**src/rtl/blink_rate_ctrl.sv**
```systemverilog
// blink_rate_ctrl: LED square-wave generator whose rate is stepped by
// single-cycle pulses from the button debouncer. Each step halves the
// half-period; stepping past the last rate wraps and pulses `wrap`.
// Optional feature macro: BLINK_OFF_EN (adds an OFF state entered on reset
// and on wrap, in which the LED stays dark until the next step).
//
// state    | meaning
// ---------+--------------------------------------------------------------
// ST_OFF   | LED dark, rate 0, counter parked at 0 (BLINK_OFF_EN only)
// ST_BLINK | LED toggles every HP(rate) cycles; step restarts the phase
module blink_rate_ctrl #(
  parameter int BASE_HALF_PERIOD = 25_000_000,
  parameter int NUM_RATES        = 4
) (
  input  logic                         clock,
  input  logic                         reset_n,
  input  logic                         step,
  output logic                         led,
  output logic [$clog2(NUM_RATES)-1:0] rate,
  output logic                         wrap
);

  localparam int RATE_W = $clog2(NUM_RATES);
  localparam int CNT_W  = $clog2(BASE_HALF_PERIOD + 1);

  localparam logic [CNT_W-1:0]  BASE_C    = CNT_W'(BASE_HALF_PERIOD);
  localparam logic [RATE_W-1:0] LAST_RATE = RATE_W'(NUM_RATES - 1);

`ifdef BLINK_OFF_EN
  typedef enum logic [0:0] {
    ST_OFF   = 1'b0,
    ST_BLINK = 1'b1
  } state_t;
  localparam state_t RESET_STATE = ST_OFF;
`else
  typedef enum logic [0:0] {
    ST_BLINK = 1'b0
  } state_t;
  localparam state_t RESET_STATE = ST_BLINK;
`endif

  state_t             r_state;
  logic [CNT_W-1:0]   r_cnt;
  logic               r_led;
  logic [RATE_W-1:0]  r_rate;
  logic               r_wrap;

  state_t             w_state_nxt;
  logic [CNT_W-1:0]   w_cnt_nxt;
  logic               w_led_nxt;
  logic [RATE_W-1:0]  w_rate_nxt;
  logic               w_wrap_nxt;

  logic [CNT_W-1:0]   w_hp;
  logic [CNT_W-1:0]   w_hp_m1;
  logic               w_tc;

  // Terminal count for the current rate: half-period shrinks by 2x per index.
  always_comb begin
    w_hp    = BASE_C >> r_rate;
    w_hp_m1 = w_hp - CNT_W'(1);
    w_tc    = (r_cnt == w_hp_m1);
  end

  // Next-state and next-output logic; step wins over terminal count.
  always_comb begin
    w_state_nxt = r_state;
    w_cnt_nxt   = r_cnt;
    w_led_nxt   = r_led;
    w_rate_nxt  = r_rate;
    w_wrap_nxt  = 1'b0;

    case (r_state)
`ifdef BLINK_OFF_EN
      ST_OFF: begin
        w_cnt_nxt  = '0;
        w_led_nxt  = 1'b0;
        w_rate_nxt = '0;
        if (step) begin
          w_state_nxt = ST_BLINK;
          w_led_nxt   = 1'b1;
        end
      end
`endif
      ST_BLINK: begin
        if (step) begin
          w_cnt_nxt = '0;
          w_led_nxt = 1'b1;
          if (r_rate == LAST_RATE) begin
            w_rate_nxt = '0;
            w_wrap_nxt = 1'b1;
`ifdef BLINK_OFF_EN
            w_state_nxt = ST_OFF;
            w_led_nxt   = 1'b0;
`endif
          end else begin
            w_rate_nxt = r_rate + RATE_W'(1);
          end
        end else if (w_tc) begin
          w_cnt_nxt = '0;
          w_led_nxt = ~r_led;
        end else begin
          w_cnt_nxt = r_cnt + CNT_W'(1);
        end
      end
      default: begin
        w_state_nxt = RESET_STATE;
        w_cnt_nxt   = '0;
        w_led_nxt   = 1'b0;
        w_rate_nxt  = '0;
      end
    endcase
  end

  // State and output registers; reset clears everything without a clock.
  always_ff @(posedge clock or negedge reset_n) begin
    if (!reset_n) begin
      r_state <= RESET_STATE;
      r_cnt   <= '0;
      r_led   <= 1'b0;
      r_rate  <= '0;
      r_wrap  <= 1'b0;
    end else begin
      r_state <= w_state_nxt;
      r_cnt   <= w_cnt_nxt;
      r_led   <= w_led_nxt;
      r_rate  <= w_rate_nxt;
      r_wrap  <= w_wrap_nxt;
    end
  end

  assign led  = r_led;
  assign rate = r_rate;
  assign wrap = r_wrap;

endmodule

```
**config.mk**
```make
export PLATFORM = ihp-sg13g2
export DESIGN_NAME = blink_rate_ctrl
export DESIGN_NICKNAME = d
export VERILOG_FILES = /design/src/rtl/blink_rate_ctrl.sv
export SDC_FILE = /design/constraint.sdc
export NUM_CORES = 1
export LEC_CHECK = 0
export BUFFER_PORTS_ARGS = -buffer_cell sg13g2_buf_2
export CORE_MARGIN = 25
export CORE_UTILIZATION = 35
export DETAILED_ROUTE_END_ITERATION = 8
export PLACE_DENSITY = 0.5
export SLEW_MARGIN = 15
export SYNTH_ARGS = -nofsm -noshare
export SYNTH_HDL_FRONTEND = slang
export SYNTH_SLANG_ARGS = --single-unit
```
**constraint.sdc**
```tcl
create_clock -name clock -period 1.6 [get_ports clock]
set_input_delay 0.32 -clock clock [delete_from_list [all_inputs] [get_ports clock]]
set_output_delay 0.32 -clock clock [all_outputs]
set_load 0.03 [all_outputs]
```
==> impl_metrics.env, run 1 <==
export IMPL_status="finished clean"
export IMPL_crit_path_end="r_cnt[24]$_DFF_PN0_"
export IMPL_n_tap_cell=0
export IMPL_start_kind="flip-flop"
export IMPL_use_metal4_pct=0
export IMPL_cts_resized=0
export IMPL_cts_root_buf="buf_4"
export IMPL_drtAntennaViolNets=0
export IMPL_p_sw_share_pct=19.1
export IMPL_ys_ff_latch=29
export IMPL_final_nets=196
export IMPL_yosysWarnings=1
export IMPL_netlist_area_mm2=0.00292
export IMPL_ctsLongestPathBuffers=2
export IMPL_metal2_usage_pct=8.31
export IMPL_grt_pass1_wl_mm=7.50
export IMPL_drt_total_wl_mm=4.55
export IMPL_via_per_inst=6.21
export IMPL_antenna_found_initial=0
export IMPL_antenna_cells=0
export IMPL_die_height_um=141
export IMPL_die_w_um=141
export IMPL_final_area_mm2=0.00312
export IMPL_setup_viol=0
export IMPL_worstPathArrival_ps=1470
export IMPL_place_ws_ps=218
export IMPL_design_core_area_mm2=0.00789
export IMPL_metal3_length_mm=2.02
export IMPL_cp_max_fo=7
export IMPL_r2r_slack_ps=220
export IMPL_place_area_mm2=0.00298
export IMPL_p_total_mw=1.61
export IMPL_wire_per_inst_um=23.5
export IMPL_fin_util_pct=39.6
export IMPL_stdcell_count=194
export IMPL_numPortBuffers=6
export IMPL_clkSinkCount=29
export IMPL_p_clk_share_pct=23.6
export IMPL_path_cells="nand4_1, nor4_2, buf_2, nand4_1, xor2_1, nor3_2"
export IMPL_slowest_delay_ps=300
export IMPL_power_share_sequential_pct=65.4
export IMPL_cts_tree="done"
export IMPL_tightest_slew_ps=281
export IMPL_fanout_violations=0
export IMPL_postCtsHoldBufs=0
export IMPL_synth_cell_types=28
export IMPL_clk_pin_slew_worst_paths_ps=40
export IMPL_track_usage_pct=3.51
export IMPL_drv_cap=0
export IMPL_final_cell_mix="dfrbpq_1 (29), nor3_1 (21), xor2_1 (16)"
export IMPL_rows=23
export IMPL_max_vdd_ir_drop_v=0.00341
export IMPL_wl_metal4_um=34
export IMPL_finalCritPeriodShare_pct=86.4
export IMPL_worstReg2RegStart="r_cnt[0]$_DFF_PN0_"
export IMPL_syn_inst=170
export IMPL_grt_pass1_vias=1286
export IMPL_drt_first_pass_iters=4
export IMPL_relSlewSlack_pct=88.8
export IMPL_hold_viol_final=0
export IMPL_syn_mean_instance_area_um2=17.2
export IMPL_cp_end_kind="flip-flop"
export IMPL_synth_flop_cell="dfrbpq_1"
export IMPL_dp_cells=182
export IMPL_r2r_end="r_cnt[24]$_DFF_PN0_"
export IMPL_clock_skew_ps=3.65
export IMPL_busiest_layer="Metal2"
export IMPL_cp_slowest_cell="nor4_2"
export IMPL_r2r_cells=6
export IMPL_drt_iter0_markers=104
export IMPL_drc=0
export IMPL_metal2Wirelength_mm=2.50
export IMPL_cts_made_buffers=9
export IMPL_final_common_cell="dfrbpq_1"
export IMPL_post_cts_setup_buffer_count=0
export IMPL_gp_congestion=0.479
export IMPL_p_leak_nw=306
export IMPL_p_switching_uw=308
export IMPL_grt_setup_unrepaired="false"
export IMPL_synth_fp_nets=173
export IMPL_ioPinCount=7
export IMPL_vias=1205
export IMPL_critPathRequiredTime_ps=1690
export IMPL_gr_total_overflow=0
export IMPL_max_freq_ghz=0.723
export IMPL_fp_dieArea_mm2=0.0200
export IMPL_internal_power_mw=1.30
export IMPL_dp_hpwl_mm=3.49
export IMPL_area_growth_pct=6.89
export IMPL_combPwrFrac_pct=11.0
export IMPL_setup_ws_ps=218
export IMPL_start_util_pct=37.0
export IMPL_seq_area_frac_synth_pct=48.6
export IMPL_drv_slew=0
export IMPL_crit_top_cell="nand4_1"
export IMPL_critPathKind="reg2reg"
export IMPL_startpoint="r_cnt[0]$_DFF_PN0_"
export IMPL_finalSetupTns_ps=0
export IMPL_holdWs_ps=286
export IMPL_hold_path_class="in2reg"
export IMPL_grt_max_degree=9
export IMPL_htreeDepth=3
export IMPL_powerDensity_mw_per_mm2=515
export IMPL_use_metal3_pct=6.00
export IMPL_clk_latency_ps=220
export IMPL_drive_gt1_share_pct=10.3
export IMPL_post_route_min_period_ps=1380
## area by class of cell
| type | instances | area (um^2) |
|---|---|---|
| Clock inverter | 3 | 16.3 |
| Sequential cell | 29 | 1420 |
| Timing Repair Buffer | 22 | 174 |
| Inverter | 4 | 21.8 |
| Multi-Input combinational cell | 127 | 1360 |
| Clock buffer | 9 | 131 |
| Fill cell | 504 | 4760 |
## state kept, by name (all words and copies together) (netlist names)
signal	cells
led	1
wrap	1
rate	2
r_cnt	25
## critical path: cells and delay by family, from the launching register on
family / cells / cell delay (ps)
buffers and inverters: 1 / 190
xor gates and xnor gates: 1 / 130
and+or+nand+nor: 4 / 690
DFF: 1 / 240
## layer usage
layer   part of all wire, %  vias to the layer above
Metal2                   55                      542
Metal1                    -                      659
Metal4                 0.75                        0
Metal3                   44                        4
Metal5                    0                        -
## Yosys cell counts, drive strengths merged (3+ instances only)
library cell / n / share of area [%]
dfrbpq: 29 / 49
nor3: 23 / 7.6
xor2: 16 / 8.0
nand4: 12 / 4.5
nand2: 11 / 2.7
buf: 10 / 4.1
nand3: 10 / 3.1
nor2: 10 / 2.5
xnor2: 10 / 5.0
nand2b: 6 / 1.9
and2: 4 / 1.2
and3: 4 / 1.7
inv: 4 / 0.75
nor4: 4 / 1.9
a21oi: 3 / 0.93
nor2b: 3 / 0.93
## logic make-up (layout without fill, tap and decap cells)
group	count (synthesis)	count (layout)	synth area share, %
DFF	29	29	48.6
AOI/OAI and AO/OA	6	6	1.99
muxes	1	1	0.621
buffers and inverters	14	38	4.84
and+or+nand+nor	94	94	31.0
xor gates and xnor gates	26	26	12.9
## worst min path at each step
stage	startpoint	to	slack [ps]	cells after the start
2_1_floorplan	r_cnt[0]$_DFF_PN0_	r_cnt[0]$_DFF_PN0_	300	1
3_3_place_gp	r_cnt[0]$_DFF_PN0_	r_cnt[0]$_DFF_PN0_	320	1
3_5_place_dp	r_cnt[0]$_DFF_PN0_	r_cnt[0]$_DFF_PN0_	330	1
4_1_cts	step	rate[0]$_DFFE_PN0P_	270	2
5_1_grt	step	rate[0]$_DFFE_PN0P_	270	2
6_report	step	rate[0]$_DFFE_PN0P_	290	2
## power by group through the flow
stage / clock network, mW / logic (mW) / registers [mW]
floorplan: 0 / 0.0969 / 1.08
CTS: 0.392 / 0.180 / 1.05
detailed placement: 0 / 0.179 / 1.06
finish: 0.380 / 0.177 / 1.05
global route: 0.433 / 0.196 / 1.06
global placement: 0 / 0.179 / 1.06
(Power assumes the default switching activity.)
==> run 2, diff against run 1 <==
MAX_ROUTING_LAYER = Metal4   (was not set)
==> run 2 against run 1 <==
Worst hold slack worse by 0.54 ps; wire length up 0.18%; combinational power about the same; highest routed layer unchanged; worst setup slack worse by 8.8 ps; clock skew about the same; maximum frequency down 0.63%; sequential cell count unchanged; count of clock-buffer cells in the layout unchanged; cell count unchanged.
==> impl_metrics.env, run 2 (synthesized netlist as in run 1, its figures left out) <==
export IMPL_status="finished clean"
export IMPL_vias=1205
export IMPL_gr_total_overflow=0
export IMPL_p_clk_share_pct=23.6
export IMPL_design_core_area_mm2=0.00789
export IMPL_crit_buf_inv=1
export IMPL_grt_pass1_wl_mm=7.53
export IMPL_die_w_um=141
export IMPL_die_height_um=141
export IMPL_ctsLongestPathBuffers=2
export IMPL_max_freq_ghz=0.719
export IMPL_cts_resized=0
export IMPL_area_growth_pct=6.89
export IMPL_drc=0
export IMPL_ioPinCount=7
export IMPL_cp_end_kind="flip-flop"
export IMPL_via_per_inst=6.21
export IMPL_gp_congestion=0.588
export IMPL_fin_util_pct=39.6
export IMPL_clk_latency_ps=220
export IMPL_start_kind="flip-flop"
export IMPL_regMostFlops="r_cnt"
export IMPL_r2r_cells=6
export IMPL_htreeDepth=3
export IMPL_hold_viol_final=0
export IMPL_whs_path_depth=2
export IMPL_final_common_cell="dfrbpq_1"
export IMPL_slowest_delay_ps=340
export IMPL_drv_cap=0
export IMPL_power_share_sequential_pct=65.4
export IMPL_drv_slew=0
export IMPL_grt_setup_unrepaired="false"
export IMPL_worstPathArrival_ps=1480
export IMPL_drt_first_pass_iters=4
export IMPL_cts_made_buffers=9
export IMPL_grt_max_degree=9
export IMPL_track_usage_pct=4.88
export IMPL_holdWs_ps=285
export IMPL_final_nets=196
export IMPL_nFillCells=504
export IMPL_fp_dieArea_mm2=0.0200
export IMPL_relSlewSlack_pct=88.6
export IMPL_dp_hpwl_mm=3.49
export IMPL_post_cts_setup_buffer_count=0
export IMPL_max_vdd_ir_drop_v=0.00341
export IMPL_fanout_violations=0
export IMPL_tightest_slew_ps=285
export IMPL_crit_family="simple AND/OR/NAND/NOR gates"
export IMPL_internal_power_mw=1.30
export IMPL_start_util_pct=37.0
export IMPL_path_cells="and3_1, nand3_1, nor4_1, and4_1, buf_1, nor3_1"
export IMPL_clock_skew_ps=3.78
export IMPL_drt_iter0_markers=91
export IMPL_grt_pass1_vias=1296
export IMPL_drive_gt1_share_pct=10.3
export IMPL_antenna_cells=0
export IMPL_antenna_found_initial=0
export IMPL_critPathRequiredTime_ps=1690
export IMPL_worstSetupPathDepth=6
export IMPL_p_total_mw=1.61
export IMPL_final_area_mm2=0.00312
export IMPL_combPwrFrac_pct=11.0
export IMPL_powerDensity_mw_per_mm2=516
export IMPL_cp_max_fo=8
export IMPL_finalSetupTns_ps=0
export IMPL_numPortBuffers=6
export IMPL_n_tap_cell=0
export IMPL_cts_tree="done"
export IMPL_post_route_min_period_ps=1390
export IMPL_postCtsHoldBufs=0
export IMPL_p_leak_nw=306
export IMPL_rows=23
export IMPL_wire_per_inst_um=23.5
export IMPL_clkSinkCount=29
export IMPL_critPathKind="reg2reg"
export IMPL_drt_total_wl_mm=4.56
export IMPL_finalCritPeriodShare_pct=86.9
export IMPL_cts_root_buf="buf_4"
export IMPL_largest_reg_flops=25
export IMPL_setup_viol=0
export IMPL_final_cell_mix="dfrbpq_1 (29), nor3_1 (21), xor2_1 (16)"
export IMPL_clk_pin_slew_worst_paths_ps=40
export IMPL_drtAntennaViolNets=0
export IMPL_p_sw_share_pct=19.1
export IMPL_cp_slowest_cell="and4_1"
export IMPL_hold_path_class="in2reg"
export IMPL_p_switching_uw=308
export IMPL_place_area_mm2=0.00298
## run 2: cell counts in the layout (fill, tap and decap cells not counted)
Identical to the previous run, type by type.
## run 2: metal layers
layer	track usage [%]	wire [um]	vias to the layer above
Metal2	8.31	2490	534
Metal1	-	-	659
Metal5	-	0	-
Metal4	0	57	0
Metal3	6.00	2020	12
## run 2: worst paths after layout
kind                               startpoint             endpoint  slack [ps]
max                        r_cnt[0]$_DFF_PN0_   r_cnt[9]$_DFF_PN0_         210
max reg2reg                r_cnt[0]$_DFF_PN0_   r_cnt[9]$_DFF_PN0_         210
min in group asynchronous             reset_n   r_cnt[4]$_DFF_PN0_         350
max in group asynchronous             reset_n  r_cnt[24]$_DFF_PN0_         960
min reg2reg                r_cnt[0]$_DFF_PN0_   r_cnt[0]$_DFF_PN0_         340
min                                      step  rate[0]$_DFFE_PN0P_         290
## run 2: power groups by stage
stage | Combinational, mW | Clock (mW) | Sequential, mW
after global routing | 0.196 | 0.433 | 1.06
after floorplan | 0.0969 | 0 | 1.08
after global placement | 0.179 | 0 | 1.06
final | 0.178 | 0.380 | 1.05
after CTS | 0.180 | 0.392 | 1.05
after detailed placement | 0.179 | 0 | 1.06
## run 2: cell type report
cell class                      instances  area, um^2  area share (%)
Inverter                                4        21.8           0.697
Clock inverter                          3        16.3           0.523
Clock buffer                            9         131            4.18
Timing Repair Buffer                   22         174            5.58
Multi-Input combinational cell        127        1360            43.5
Sequential cell                        29        1420            45.5
## run 2: stage by stage
step | setup WS (ps) | instances
global route | 69.6 | 194
detailed placement | 218 | 182
finish | 209 | 194
global placement | 192 | 182
CTS | 208 | 194
floorplan | 406 | 170
==> run 3, diff against run 2 <==
BUFFER_PORTS_ARGS = -buffer_cell sg13g2_buf_1   (was -buffer_cell sg13g2_buf_2)
==> run 3 against run 2 <==
Worst setup slack got worse by 38 ps; clock power rose by 2%; die area unchanged; combinational power shrank 7%; first-iteration DRC count fell by 54%; wire length is 3.9% higher; largest power group unchanged; non-clock buffer count unchanged; worst hold slack better by 31 ps; sequential cell count stayed put; critical path type unchanged; largest cell class unchanged; cell count unchanged.
==> impl_metrics.env, run 3 (synthesized netlist as in run 1, its figures left out) <==
export IMPL_status="finished clean"
export IMPL_gp_congestion=0.581
export IMPL_grt_max_degree=9
export IMPL_area_growth_pct=6.52
export IMPL_stdcell_count=194
export IMPL_relSlewSlack_pct=90.1
export IMPL_path_cells="nand4_1, nor4_2, buf_1, nand4_1, xor2_1, nor3_1"
export IMPL_critPathRequiredTime_ps=1690
export IMPL_wl_metal4_um=67
export IMPL_cts_resized=0
export IMPL_final_cell_mix="dfrbpq_1 (29), nor3_1 (21), buf_1 (20)"
export IMPL_crit_top_cell="nand4_1"
export IMPL_max_freq_ghz=0.700
export IMPL_final_common_cell="dfrbpq_1"
export IMPL_worstSetupPathDepth=6
export IMPL_final_nets=196
export IMPL_via_per_inst=6.38
export IMPL_numPortBuffers=6
export IMPL_drt_total_wl_mm=4.74
export IMPL_clock_skew_ps=5.47
export IMPL_grt_pass1_wl_mm=7.80
export IMPL_drc=0
export IMPL_grt_setup_unrepaired="false"
export IMPL_p_clk_share_pct=24.1
export IMPL_tightest_slew_ps=247
export IMPL_p_sw_share_pct=19.4
export IMPL_drtAntennaViolNets=0
export IMPL_hold_path_class="reg2reg"
export IMPL_antenna_cells=0
export IMPL_crit_path_end="r_cnt[19]$_DFF_PN0_"
export IMPL_gr_total_overflow=0
export IMPL_dp_hpwl_mm=3.45
export IMPL_r2r_end="r_cnt[19]$_DFF_PN0_"
export IMPL_cp_slowest_cell="dfrbpq_1"
export IMPL_setup_viol=0
export IMPL_fp_dieArea_mm2=0.0200
export IMPL_antenna_found_initial=0
export IMPL_largest_reg_flops=25
export IMPL_ioPinCount=7
export IMPL_worstPathArrival_ps=1520
export IMPL_track_usage_pct=5.06
export IMPL_fanout_violations=0
export IMPL_drv_cap=0
export IMPL_htreeDepth=3
export IMPL_vias=1238
export IMPL_ctsLongestPathBuffers=2
export IMPL_post_route_min_period_ps=1430
export IMPL_clk_pin_slew_worst_paths_ps=40
export IMPL_r2r_cells=6
export IMPL_powerDensity_mw_per_mm2=517
export IMPL_worstReg2RegStart="r_cnt[5]$_DFF_PN0_"
export IMPL_postCtsHoldBufs=0
export IMPL_startpoint="r_cnt[5]$_DFF_PN0_"
export IMPL_combPwrFrac_pct=10.3
export IMPL_cts_tree="done"
export IMPL_wire_per_inst_um=24.4
export IMPL_post_cts_setup_buffer_count=0
export IMPL_max_vdd_ir_drop_v=0.00503
export IMPL_start_util_pct=37.0
export IMPL_n_tap_cell=0
export IMPL_slowest_delay_ps=250
export IMPL_clk_latency_ps=220
export IMPL_start_kind="flip-flop"
export IMPL_crit_family="simple AND/OR/NAND/NOR gates"
export IMPL_metal2Wirelength_mm=2.46
export IMPL_drt_iter0_markers=42
export IMPL_metal3_length_mm=2.21
export IMPL_die_height_um=141
export IMPL_hold_viol_final=0
export IMPL_rows=23
export IMPL_p_leak_nw=306
export IMPL_dp_cells=182
export IMPL_drv_slew=0
export IMPL_power_share_sequential_pct=65.6
export IMPL_drive_gt1_share_pct=7.22
export IMPL_cp_end_kind="flip-flop"
export IMPL_place_area_mm2=0.00296
export IMPL_cp_max_fo=8
export IMPL_clkSinkCount=29
export IMPL_r2r_slack_ps=170
export IMPL_internal_power_mw=1.30
export IMPL_cts_made_buffers=9
export IMPL_finalCritPeriodShare_pct=89.3
export IMPL_crit_buf_inv=1
export IMPL_die_w_um=141
export IMPL_grt_pass1_vias=1325
export IMPL_final_area_mm2=0.00311
export IMPL_design_core_area_mm2=0.00789
export IMPL_regMostFlops="r_cnt"
export IMPL_drt_first_pass_iters=4
export IMPL_finalSetupTns_ps=0
export IMPL_cts_root_buf="buf_4"
export IMPL_p_switching_uw=312
export IMPL_critPathKind="reg2reg"
run 3: worst min-delay path by stage:
stage	end	slack, ps	cells past startpoint	from
after CTS	rate[1]$_DFFE_PN0P_	330	1	rate[1]$_DFFE_PN0P_
after global placement	rate[1]$_DFFE_PN0P_	300	1	rate[1]$_DFFE_PN0P_
final	rate[1]$_DFFE_PN0P_	320	1	rate[1]$_DFFE_PN0P_
after detailed placement	rate[1]$_DFFE_PN0P_	320	1	rate[1]$_DFFE_PN0P_
after floorplan	r_cnt[0]$_DFF_PN0_	300	1	r_cnt[0]$_DFF_PN0_
after global routing	r_cnt[22]$_DFF_PN0_	330	2	step
run 3: final cells by class:
| type | count | area, um^2 |
|---|---|---|
| clock buffer | 9 | 131 |
| clock inverter | 3 | 16.3 |
| fill | 505 | 4780 |
| inverter | 4 | 21.8 |
| multi-input combinational | 127 | 1360 |
| sequential | 29 | 1420 |
| timing repair buffer | 22 | 163 |
run 3: stage by stage:
step	util (%)	power, mW	setup slack, ps	hold slack (ps)
final	39.5	1.61	171	316
after floorplan	-	1.18	406	295
after CTS	39.5	1.63	179	328
after global placement	37.6	1.23	231	300
after global routing	39.5	1.68	35.3	333
after detailed placement	37.6	1.24	188	317
run 3: layer usage:
layer / up-vias / global-route usage [%] / part of all wire, %
Metal3: 11 / 5.89 / 47
Metal4: 0 / 0 / 1.4
Metal2: 565 / 9.03 / 52
Metal5: - / - / 0
Metal1: 662 / - / -
run 3: power by group through the flow:
stage	clock [mW]	sequential [mW]	combinational (mW)
2_1_floorplan	0	1.08	0.0969
3_3_place_gp	0	1.06	0.171
3_5_place_dp	0	1.07	0.168
4_1_cts	0.400	1.06	0.169
5_1_grt	0.438	1.06	0.182
6_report	0.388	1.06	0.165
